--- config.mk ---
export PLATFORM = asap7
export DESIGN_NAME = vend_dispense_ctrl
export DESIGN_NICKNAME = d
export VERILOG_FILES = /design/src/rtl/vend_dispense_ctrl.sv
export SDC_FILE = /design/constraint.sdc
export NUM_CORES = 1
export LEC_CHECK = 0
export BUFFER_PORTS_ARGS = -buffer_cell BUFx2_ASAP7_75t_R
export CAP_MARGIN = 20
export CORE_ASPECT_RATIO = 0.75
export CORE_MARGIN = 0.5
export CORE_UTILIZATION = 50
export CORNER = BC
export CTS_BUF_LIST = BUFx4_ASAP7_75t_R BUFx8_ASAP7_75t_R
export CTS_CLUSTER_SIZE = 20
export DETAILED_ROUTE_END_ITERATION = 10
export PLACE_DENSITY = 0.79
export SLEW_MARGIN = 25
export SYNTH_ARGS = -nofsm -noshare
export SYNTH_HDL_FRONTEND = slang
export SYNTH_SLANG_ARGS = --single-unit
--- constraint.sdc ---
# times in ps, capacitances in fF
create_clock -name clk -period 310 [get_ports clk]
set_input_delay 31 -clock clk [delete_from_list [all_inputs] [get_ports clk]]
set_output_delay 31 -clock clk [all_outputs]
set_load 1 [all_outputs]
--- src/rtl/vend_dispense_ctrl.sv ---
// Vending transaction sequencer: selection, coin credit, motor dispense with jam
// timeout, buzzer timing, change/refund pulses and a runtime price table.
module vend_dispense_ctrl #(
  parameter int unsigned         CREDIT_W      = 8,
  parameter logic [CREDIT_W-1:0] DEFAULT_PRICE = CREDIT_W'(25),
  parameter int unsigned         MOTOR_TIMEOUT = 1000,
  parameter int unsigned         BUZZ_CYCLES   = 50
) (
  input  logic                clk,
  input  logic                reset,
  input  logic                start,
  input  logic                sel_valid,
  input  logic [1:0]          sel_code,
  input  logic                coin_valid,
  input  logic [CREDIT_W-1:0] coin_value,
  input  logic                cancel,
  input  logic                ir_sensor,
  input  logic                cfg_we,
  input  logic [1:0]          cfg_addr,
  input  logic [CREDIT_W-1:0] cfg_data,
  output logic [2:0]          state_o,
  output logic                red_led,
  output logic [2:0]          green_leds,
  output logic [3:0]          motor_en,
  output logic                buzzer,
  output logic                change_valid,
  output logic [CREDIT_W-1:0] change_amount,
  output logic                jam,
  output logic                busy
);

  localparam int unsigned TIMER_MAX = (MOTOR_TIMEOUT > BUZZ_CYCLES) ? MOTOR_TIMEOUT : BUZZ_CYCLES;
  localparam int unsigned TIMER_W   = $clog2(TIMER_MAX) + 1;
  localparam logic [TIMER_W-1:0] MOTOR_LAST = TIMER_W'(MOTOR_TIMEOUT - 1);
  localparam logic [TIMER_W-1:0] BUZZ_LAST  = TIMER_W'(BUZZ_CYCLES - 1);

  typedef enum logic [2:0] {
    S_IDLE     = 3'd0,
    S_SELECT   = 3'd1,
    S_PAYMENT  = 3'd2,
    S_DISPENSE = 3'd3,
    S_COMPLETE = 3'd4,
    S_REFUND   = 3'd5
  } state_t;

  state_t              state_q, state_d;
  logic [CREDIT_W-1:0] credit_q, credit_d;
  logic [CREDIT_W-1:0] price_q, price_d;
  logic [1:0]          slot_q, slot_d;
  logic [TIMER_W-1:0]  timer_q, timer_d;
  logic [CREDIT_W-1:0] price_reg_q [4];
  logic [CREDIT_W-1:0] price_reg_d [4];
  logic                change_valid_q, change_valid_d;
  logic [CREDIT_W-1:0] change_amount_q, change_amount_d;
  logic                jam_q, jam_d;

  logic [CREDIT_W:0]   coin_sum_c;
  logic [CREDIT_W-1:0] credit_sat_c;
  logic [CREDIT_W-1:0] change_c;

  // Saturating credit add and change due against the snapshot price
  assign coin_sum_c   = {1'b0, credit_q} + {1'b0, coin_value};
  assign credit_sat_c = coin_sum_c[CREDIT_W] ? '1 : coin_sum_c[CREDIT_W-1:0];
  assign change_c     = credit_q - price_q;

  always_ff @(posedge clk or posedge reset) begin
    if (reset) begin
      state_q         <= S_IDLE;
      credit_q        <= '0;
      price_q         <= '0;
      slot_q          <= '0;
      timer_q         <= '0;
      change_valid_q  <= 1'b0;
      change_amount_q <= '0;
      jam_q           <= 1'b0;
      for (int i = 0; i < 4; i++) price_reg_q[i] <= DEFAULT_PRICE;
    end else begin
      state_q         <= state_d;
      credit_q        <= credit_d;
      price_q         <= price_d;
      slot_q          <= slot_d;
      timer_q         <= timer_d;
      change_valid_q  <= change_valid_d;
      change_amount_q <= change_amount_d;
      jam_q           <= jam_d;
      for (int i = 0; i < 4; i++) price_reg_q[i] <= price_reg_d[i];
    end
  end

  always_comb begin
    state_d         = state_q;
    credit_d        = credit_q;
    price_d         = price_q;
    slot_d          = slot_q;
    timer_d         = timer_q;
    change_valid_d  = 1'b0;
    change_amount_d = '0;
    jam_d           = 1'b0;
    for (int i = 0; i < 4; i++) price_reg_d[i] = price_reg_q[i];
    if (cfg_we) price_reg_d[cfg_addr] = cfg_data;

    case (state_q)
      S_IDLE: begin
        credit_d = '0;
        timer_d  = '0;
        if (start) state_d = S_SELECT;
      end
      S_SELECT: begin
        if (cancel) begin
          state_d = S_IDLE;
        end else if (sel_valid) begin
          slot_d  = sel_code;
          price_d = price_reg_q[sel_code];
          state_d = S_PAYMENT;
        end
      end
      S_PAYMENT: begin
        if (coin_valid) credit_d = credit_sat_c;
        // Refund reports the credit including a coin landing with cancel
        if (cancel) begin
          state_d         = S_REFUND;
          change_valid_d  = (credit_d != '0);
          change_amount_d = credit_d;
        end else if (credit_q >= price_q) begin
          state_d = S_DISPENSE;
          timer_d = '0;
        end
      end
      S_DISPENSE: begin
        timer_d = timer_q + TIMER_W'(1);
        if (ir_sensor) begin
          state_d         = S_COMPLETE;
          timer_d         = '0;
          change_valid_d  = (change_c != '0);
          change_amount_d = change_c;
        end else if (timer_q == MOTOR_LAST) begin
          state_d         = S_REFUND;
          jam_d           = 1'b1;
          change_valid_d  = (credit_q != '0);
          change_amount_d = credit_q;
        end
      end
      S_COMPLETE: begin
        timer_d = timer_q + TIMER_W'(1);
        if (timer_q == BUZZ_LAST) state_d = S_IDLE;
      end
      S_REFUND: state_d = S_IDLE;
      default:  state_d = S_IDLE;
    endcase
  end

  assign state_o       = state_q;
  assign red_led       = (state_q == S_IDLE);
  assign green_leds    = (state_q == S_SELECT)  ? 3'b111 :
                         (state_q == S_PAYMENT) ? 3'b011 : 3'b000;
  assign motor_en      = (state_q == S_DISPENSE) ? (4'b0001 << slot_q) : 4'b0000;
  assign buzzer        = (state_q == S_COMPLETE);
  assign busy          = (state_q != S_IDLE);
  assign change_valid  = change_valid_q;
  assign change_amount = change_amount_q;
  assign jam           = jam_q;

endmodule

# Yosys cells after proc, flatten, opt, wreduce, memory -nomap -nowiden
# Index checks and enable logic that the tools add are counted.
dict set report totals {
  regBits 74
  inputBits 28
  output_inout_bits 23
  wordCells 84
}
dict set report classes {
  n_addsub 3
  n_lt_le_gt_ge 4
  n_eq_ne 13
  shift 1
  mux 37
  bitwise 3
  reduce_logical 11
}
# operator n
set op_table {}
lappend op_table {{8-bit two-way mux} 9}
lappend op_table {{11-bit one-hot mux with 4 select lines} 1}
lappend op_table {{11-bit two-way mux} 3}
lappend op_table {{32-bit bitwise mux} 1}
lappend op_table {{8-bit one-hot mux with 2 select lines} 2}
lappend op_table {{3-bit two-way mux} 9}
lappend op_table {{8-bit nonzero test} 3}
lappend op_table {{8-bit binary-select mux with 2-bit select} 1}
lappend op_table {{8-bit demux with 2-bit select} 1}
lappend op_table {{3-bit one-hot mux with 5 select lines} 1}
lappend op_table {{11-bit by 1-bit adder with 11-bit output, second input constant} 1}
lappend op_table {{11-bit by 10-bit == test with 1-bit output, second input constant} 1}
lappend op_table {{11-bit by 6-bit == test with 1-bit output, second input constant} 1}
lappend op_table {{8-bit by 8-bit adder with 9-bit output} 1}
lappend op_table {{3-bit inequality test, second input constant} 3}
lappend op_table {{8-bit greater-or-equal comparator} 1}
lappend op_table {{8-bit subtractor} 1}
lappend op_table {{3-bit by 2-bit == test with 1-bit output, second input constant} 2}
lappend op_table {{3-bit greater-or-equal comparator, second input constant} 2}
lappend op_table {{1-bit two-way mux} 6}
lappend op_table {{2-bit inequality test, second input constant} 3}
lappend op_table {{2-bit NOT with 3-bit output} 2}
lappend op_table {{3-bit AND reduction} 2}
lappend op_table {{5-bit AND reduction} 1}
lappend op_table {{other kinds (14)} 14}

# Longest topological paths before layout
dict set report depth {
  ltp_word 7
  depth_mapped 13
  depth_no_buf 12
}

# Least setup slack after synthesis
# OpenSTA, ideal clock, no wires.
dict set report synth_path {
  path_kind {flip-flop to flip-flop}
  from {register credit_q[1]}
  to {register timer_q[6]}
  setup_time_ps 14.7
  arrival_ps 324.9
  required_ps 295.3
  setup_slack_ps -29.6
  stages_incl_launch_ff 13
  n_path_buf 1
  period_less_slack_ps 339.6
  cell_sequence {DFFASRHQNx1 > INVx1 > FAx1 > FAx1 > INVx1 > MAJx2 > MAJx2 > OR5x1 > AND2x4 > OR3x1 > BUFx6f > XOR2x2 > AND2x2}
}
dict set report synth_via {
  elab_chain_cells 3
}
# element line_no
set synth_rtl {}
lappend synth_rtl {{start, declared} 47} ;# logic [CREDIT_W-1:0] credit_q, credit_d;
lappend synth_rtl {{start signal, assigned} 79} ;# credit_q <= credit_d;
lappend synth_rtl {{8-bit greater-or-equal comparator} 124} ;# end else if (credit_q >= price_q) begin
lappend synth_rtl {{2-bit inequality test (no source line)} n/a}
lappend synth_rtl {{3-bit AND reduction (no source line)} n/a}
lappend synth_rtl {{end signal, assigned} 82} ;# timer_q <= timer_d;
lappend synth_rtl {{end, declared} 50} ;# logic [TIMER_W-1:0] timer_q, timer_d;
# Every way passes these cells.
# A chain may end at the register's enable or synchronous reset.

# Worst setup path in the final report
dict set report layout_path {
  from {register price_q[0]}
  to {register timer_q[10]}
}
dict set report layout_via {
  elab_chain_cells 3
}
# element line_no
set layout_rtl {}
lappend layout_rtl {{start, declared} 48} ;# logic [CREDIT_W-1:0] price_q, price_d;
lappend layout_rtl {{start signal, assigned} 80} ;# price_q <= price_d;
lappend layout_rtl {{8-bit greater-or-equal comparator} 124}
lappend layout_rtl {{2-bit inequality test (no source line)} n/a}
lappend layout_rtl {{3-bit AND reduction (no source line)} n/a}
# Every way passes these cells.

==> impl_metrics.csv <==
group,metric,value,unit
detailed_routing,drt_iter0_drc,136,
timing,rsz0062_at_grt,"true",
timing,fin_crit_sh,1.016,
clock_network,path_clk_slew,20,ps
die,core_area,141.3,um^2
placement,dpl_cell_area,79.59,um^2
critical_path,crit_slowest_cell,"DFFASRHQNx1",
timing,layout_setup_ws,-4.869,ps
grt,overflow,0,
logic_synthesis,ys_seq_area_frac,0.3919,
power_and_ir_drop,power,0.001858,W
placement,gp_congestion,0.6452,
cells_and_area,fin_area,82.64,um^2
logic_synthesis,ys_seq_elements,74,
grt,grt_pass1_vias,4670,
power_and_ir_drop,p_int,0.001105,W
critical_path,cp.arrival,349,ps
die,fp-row-count,38,
logic_synthesis,netlist_area,71.59,um^2
detailed_routing,vias,5158,
timing,tns,-12.15,ps
clock_network,cts_made_buffers,9,
critical_path,cp-start-kind,"register",
outcome,violations,"setup timing",
detailed_routing,first_pass_iters,4,
critical_path,critPathBufInv,3,
critical_path,worstSetupPathDepth,13,
critical_path,path_delay_family,"simple AND/OR/NAND/NOR gates",
timing,fin_skew,2.991,ps
worst_hold_path,hold_path_class,"primary input to asynchronous set/reset pin",
logic_synthesis,synth_cell_types,48,
die,die-area,168.3,um^2
logic_synthesis,yosys_warnings,1,
grt,grt_max_degree,55,
cells_and_area,area_growth,15.44,%
die,pin_count,51,
clock_network,cts_resized,0,
logic_synthesis,syn_inst,519,
timing,min_period,314.9,ps
critical_path,crit_type,"register to register",
placement,io_buffers,50,
grt,grt_use_total,0.09930,
clock_network,root_buffer,"BUFx4",
critical_path,max_stage_delay,45,ps
die,die_w,14.82,um
detailed_routing,drt_wl_total,1314,um
power_and_ir_drop,clock_power_share,0.123,
placement,dpl.hpwl,986.7,um
detailed_routing,viasPerCell,7.018,
timing,worst_pin_slew,132.1,ps
grt,gr-usage-m3,0.2000,
clock_network,clk_latency,48,ps
grt,use_m2,0.2432,
clock_network,clk_path_buf_depth,2,
run,cap_violations,0,
cells_and_area,nFillCells,706,
detailed_routing,wl_per_cell,1.788,um
critical_path,cp_cell_sequence,"INVx1, NAND2x1, FAx1, FAx1, INVx1, MAJx2, MAJx2, OR5x1, AND2x4, OR3x1, BUFx3, OAI21x1, AND3x2",
detailed_routing,route.detailed.drc,0,
timing,setup_viol,3,
power_and_ir_drop,power_frac_seq,0.296,
critical_path,path_max_fanout,4,
timing,hold_viol_final,0,
grt,top_usage_layer,"M2",
grt,grt_first_pass_wirelength,2145,um
power_and_ir_drop,p_per_area,22480,nW/um^2
outcome,outcome,"complete, but fails checks",
timing,fmax,3176,MHz
power_and_ir_drop,power.leakage,45.19,nW
die,die_y,11.36,um
power_and_ir_drop,combPwrFrac,0.581,
power_and_ir_drop,p_sw_frac,0.4052,
critical_path,end_kind,"register",
clock_network,cts_tree,"done",
cells_and_area,antennaDiodeCount,0,
power_and_ir_drop,p_sw,0.0007528,W
detailed_routing,final_antenna_net_count,0,
clock_network,cts_sinks,74,
cells_and_area,mostFrequentLayoutCells,"DFFASRHQNx1, TIEHIx1, NAND2x1",
critical_path,r2r_cells,13,
timing,maxSlewViolCount,0,
power_and_ir_drop,ir_drop,6.458,mV
grt,use_m4,0.02641,
logic_synthesis,syn_avg_cell_area,0.1379,um^2
clock_network,h-tree-depth,3,
timing,relSlewSlack,0.5871,
cells_and_area,nets,685,
critical_path,cp.required,344,ps
cells_and_area,drive_above_1_share,0.4082,
critical_path,rrSetupSlack,-5,ps
die,initial_core_util,0.5067,
-- tightest hold or removal path, delay by kind of cell --
kind / cells / cell delay [ps]
buffers and inverters: 3 / 50
-- registers in the layout, indices dropped and copies added (netlist names) --
register       flops
change_amount      8
state_o            3
price_q            8
jam                1
timer_q           11
credit_q           8
change_valid       1
slot_q             2
price_reg_q       32
-- cell usage after synthesis, drive strengths merged --
cell type,instances,area (um^2)
AND2,28,2.624
AND3,20,1.779
AND4,4,0.4082
AND5,4,0.4666
AO21,21,1.837
AO22,3,0.4082
AO221,4,0.5832
AO222,1,0.1750
AO32,3,0.3499
AO33,1,0.1458
AOI21,10,1.166
AOI22,1,0.1458
BUF,31,2.654
DFFASRHQN,74,28.05
FA,3,0.6124
INV,64,2.974
MAJ,13,1.706
NAND2,60,5.249
NAND3,1,0.1604
NOR2,6,0.5832
NOR3,1,0.1604
OA21,53,5.409
OA211,17,1.983
OA22,1,0.1458
OA221,1,0.2333
OA222,3,0.5249
OA31,1,0.2187
OAI21,12,1.400
OAI22,7,1.021
OR2,11,0.9623
OR3,25,2.216
OR4,2,0.2041
OR5,4,0.4666
TIEHI,1,0.04374
XNOR2,20,3.237
XOR2,8,1.283
-- layer usage --
layer  wire length, um  vias to the layer above  part of all wire
M1                   -                     1947                 -
M2                 500                     2826              0.38
M3                 649                      351              0.49
M4                 144                       34              0.11
M5                  21                        0             0.016
M6                   0                        0                 0
M7                   0                        -                 0
-- what timing repair did --
item,in CTS,in global routing
endpoints found under the setup margin,5,7
hold buffers,9,0
cloned,0,0
hold endpoints to repair,39,0
setup buffers,4,2
pin swaps,6,2
-- through the flow --
stage | cells | util | setup slack [ps] | hold WS, ps
after CTS | 734 | 0.5843 | -4.525 | 8.691
final | 735 | 0.5849 | -4.869 | 7.982
after detailed placement | 705 | 0.5634 | -6.196 | 47.11
after floorplan | 592 | - | -18.34 | 35.88
after global routing | 735 | 0.5849 | -8.679 | 7.962
after global placement | 705 | 0.5634 | 1.355 | 46.98
-- layout make-up --
cell class / instances / area [um^2] / share of cell area
multi-input cells: 349 / 37.86 / 0.4582
repair buffers: 82 / 6.313 / 0.07639
clock buffers: 9 / 0.9185 / 0.01112
tie cells: 74 / 3.237 / 0.03917
clock inverters: 7 / 1.035 / 0.01253
flip-flops and latches: 74 / 28.05 / 0.3394
inverters: 64 / 3.003 / 0.03634
well taps: 76 / 2.216 / 0.02682
-- worst paths after layout --
kind | from | to
min | reset | price_reg_q[31]$_DFFE_PP0P_
max | price_q[0]$_DFFE_PP0P_ | timer_q[10]$_DFFE_PP0P_
max reg2reg | price_q[0]$_DFFE_PP0P_ | timer_q[10]$_DFFE_PP0P_
min in group clk | cfg_data[0] | price_reg_q[0]$_DFFE_PP1P_
max in group asynchronous | reset | change_amount[3]$_DFF_PP0_
min reg2reg | price_reg_q[17]$_DFFE_PP0P_ | price_reg_q[17]$_DFFE_PP0P_
-- power groups by stage --
| stage | clock [W] | combinational, W | sequential (W) |
|---|---|---|---|
| final | 0.000228 | 0.00108 | 0.000550 |
| after global routing | 0.000243 | 0.00112 | 0.000557 |
| after CTS | 0.000232 | 0.00107 | 0.000549 |
| after detailed placement | 0 | 0.00105 | 0.000559 |
| after global placement | 0 | 0.00104 | 0.000556 |
| after floorplan | 0 | 0.000940 | 0.000528 |
-- kinds of logic after synthesis --
group                      count (synthesis)  share of synthesized area
AOI/OAI and AO/OA                        139                     0.2200
adders and majority gates                 16                    0.03238
and+or+nand+nor                          166                     0.2134
xor gates and xnor gates                  28                    0.06314
buffers and inverters                     95                    0.07862
other                                      1                  0.0006110
DFF                                       74                     0.3919
(Power assumes the default switching activity.)
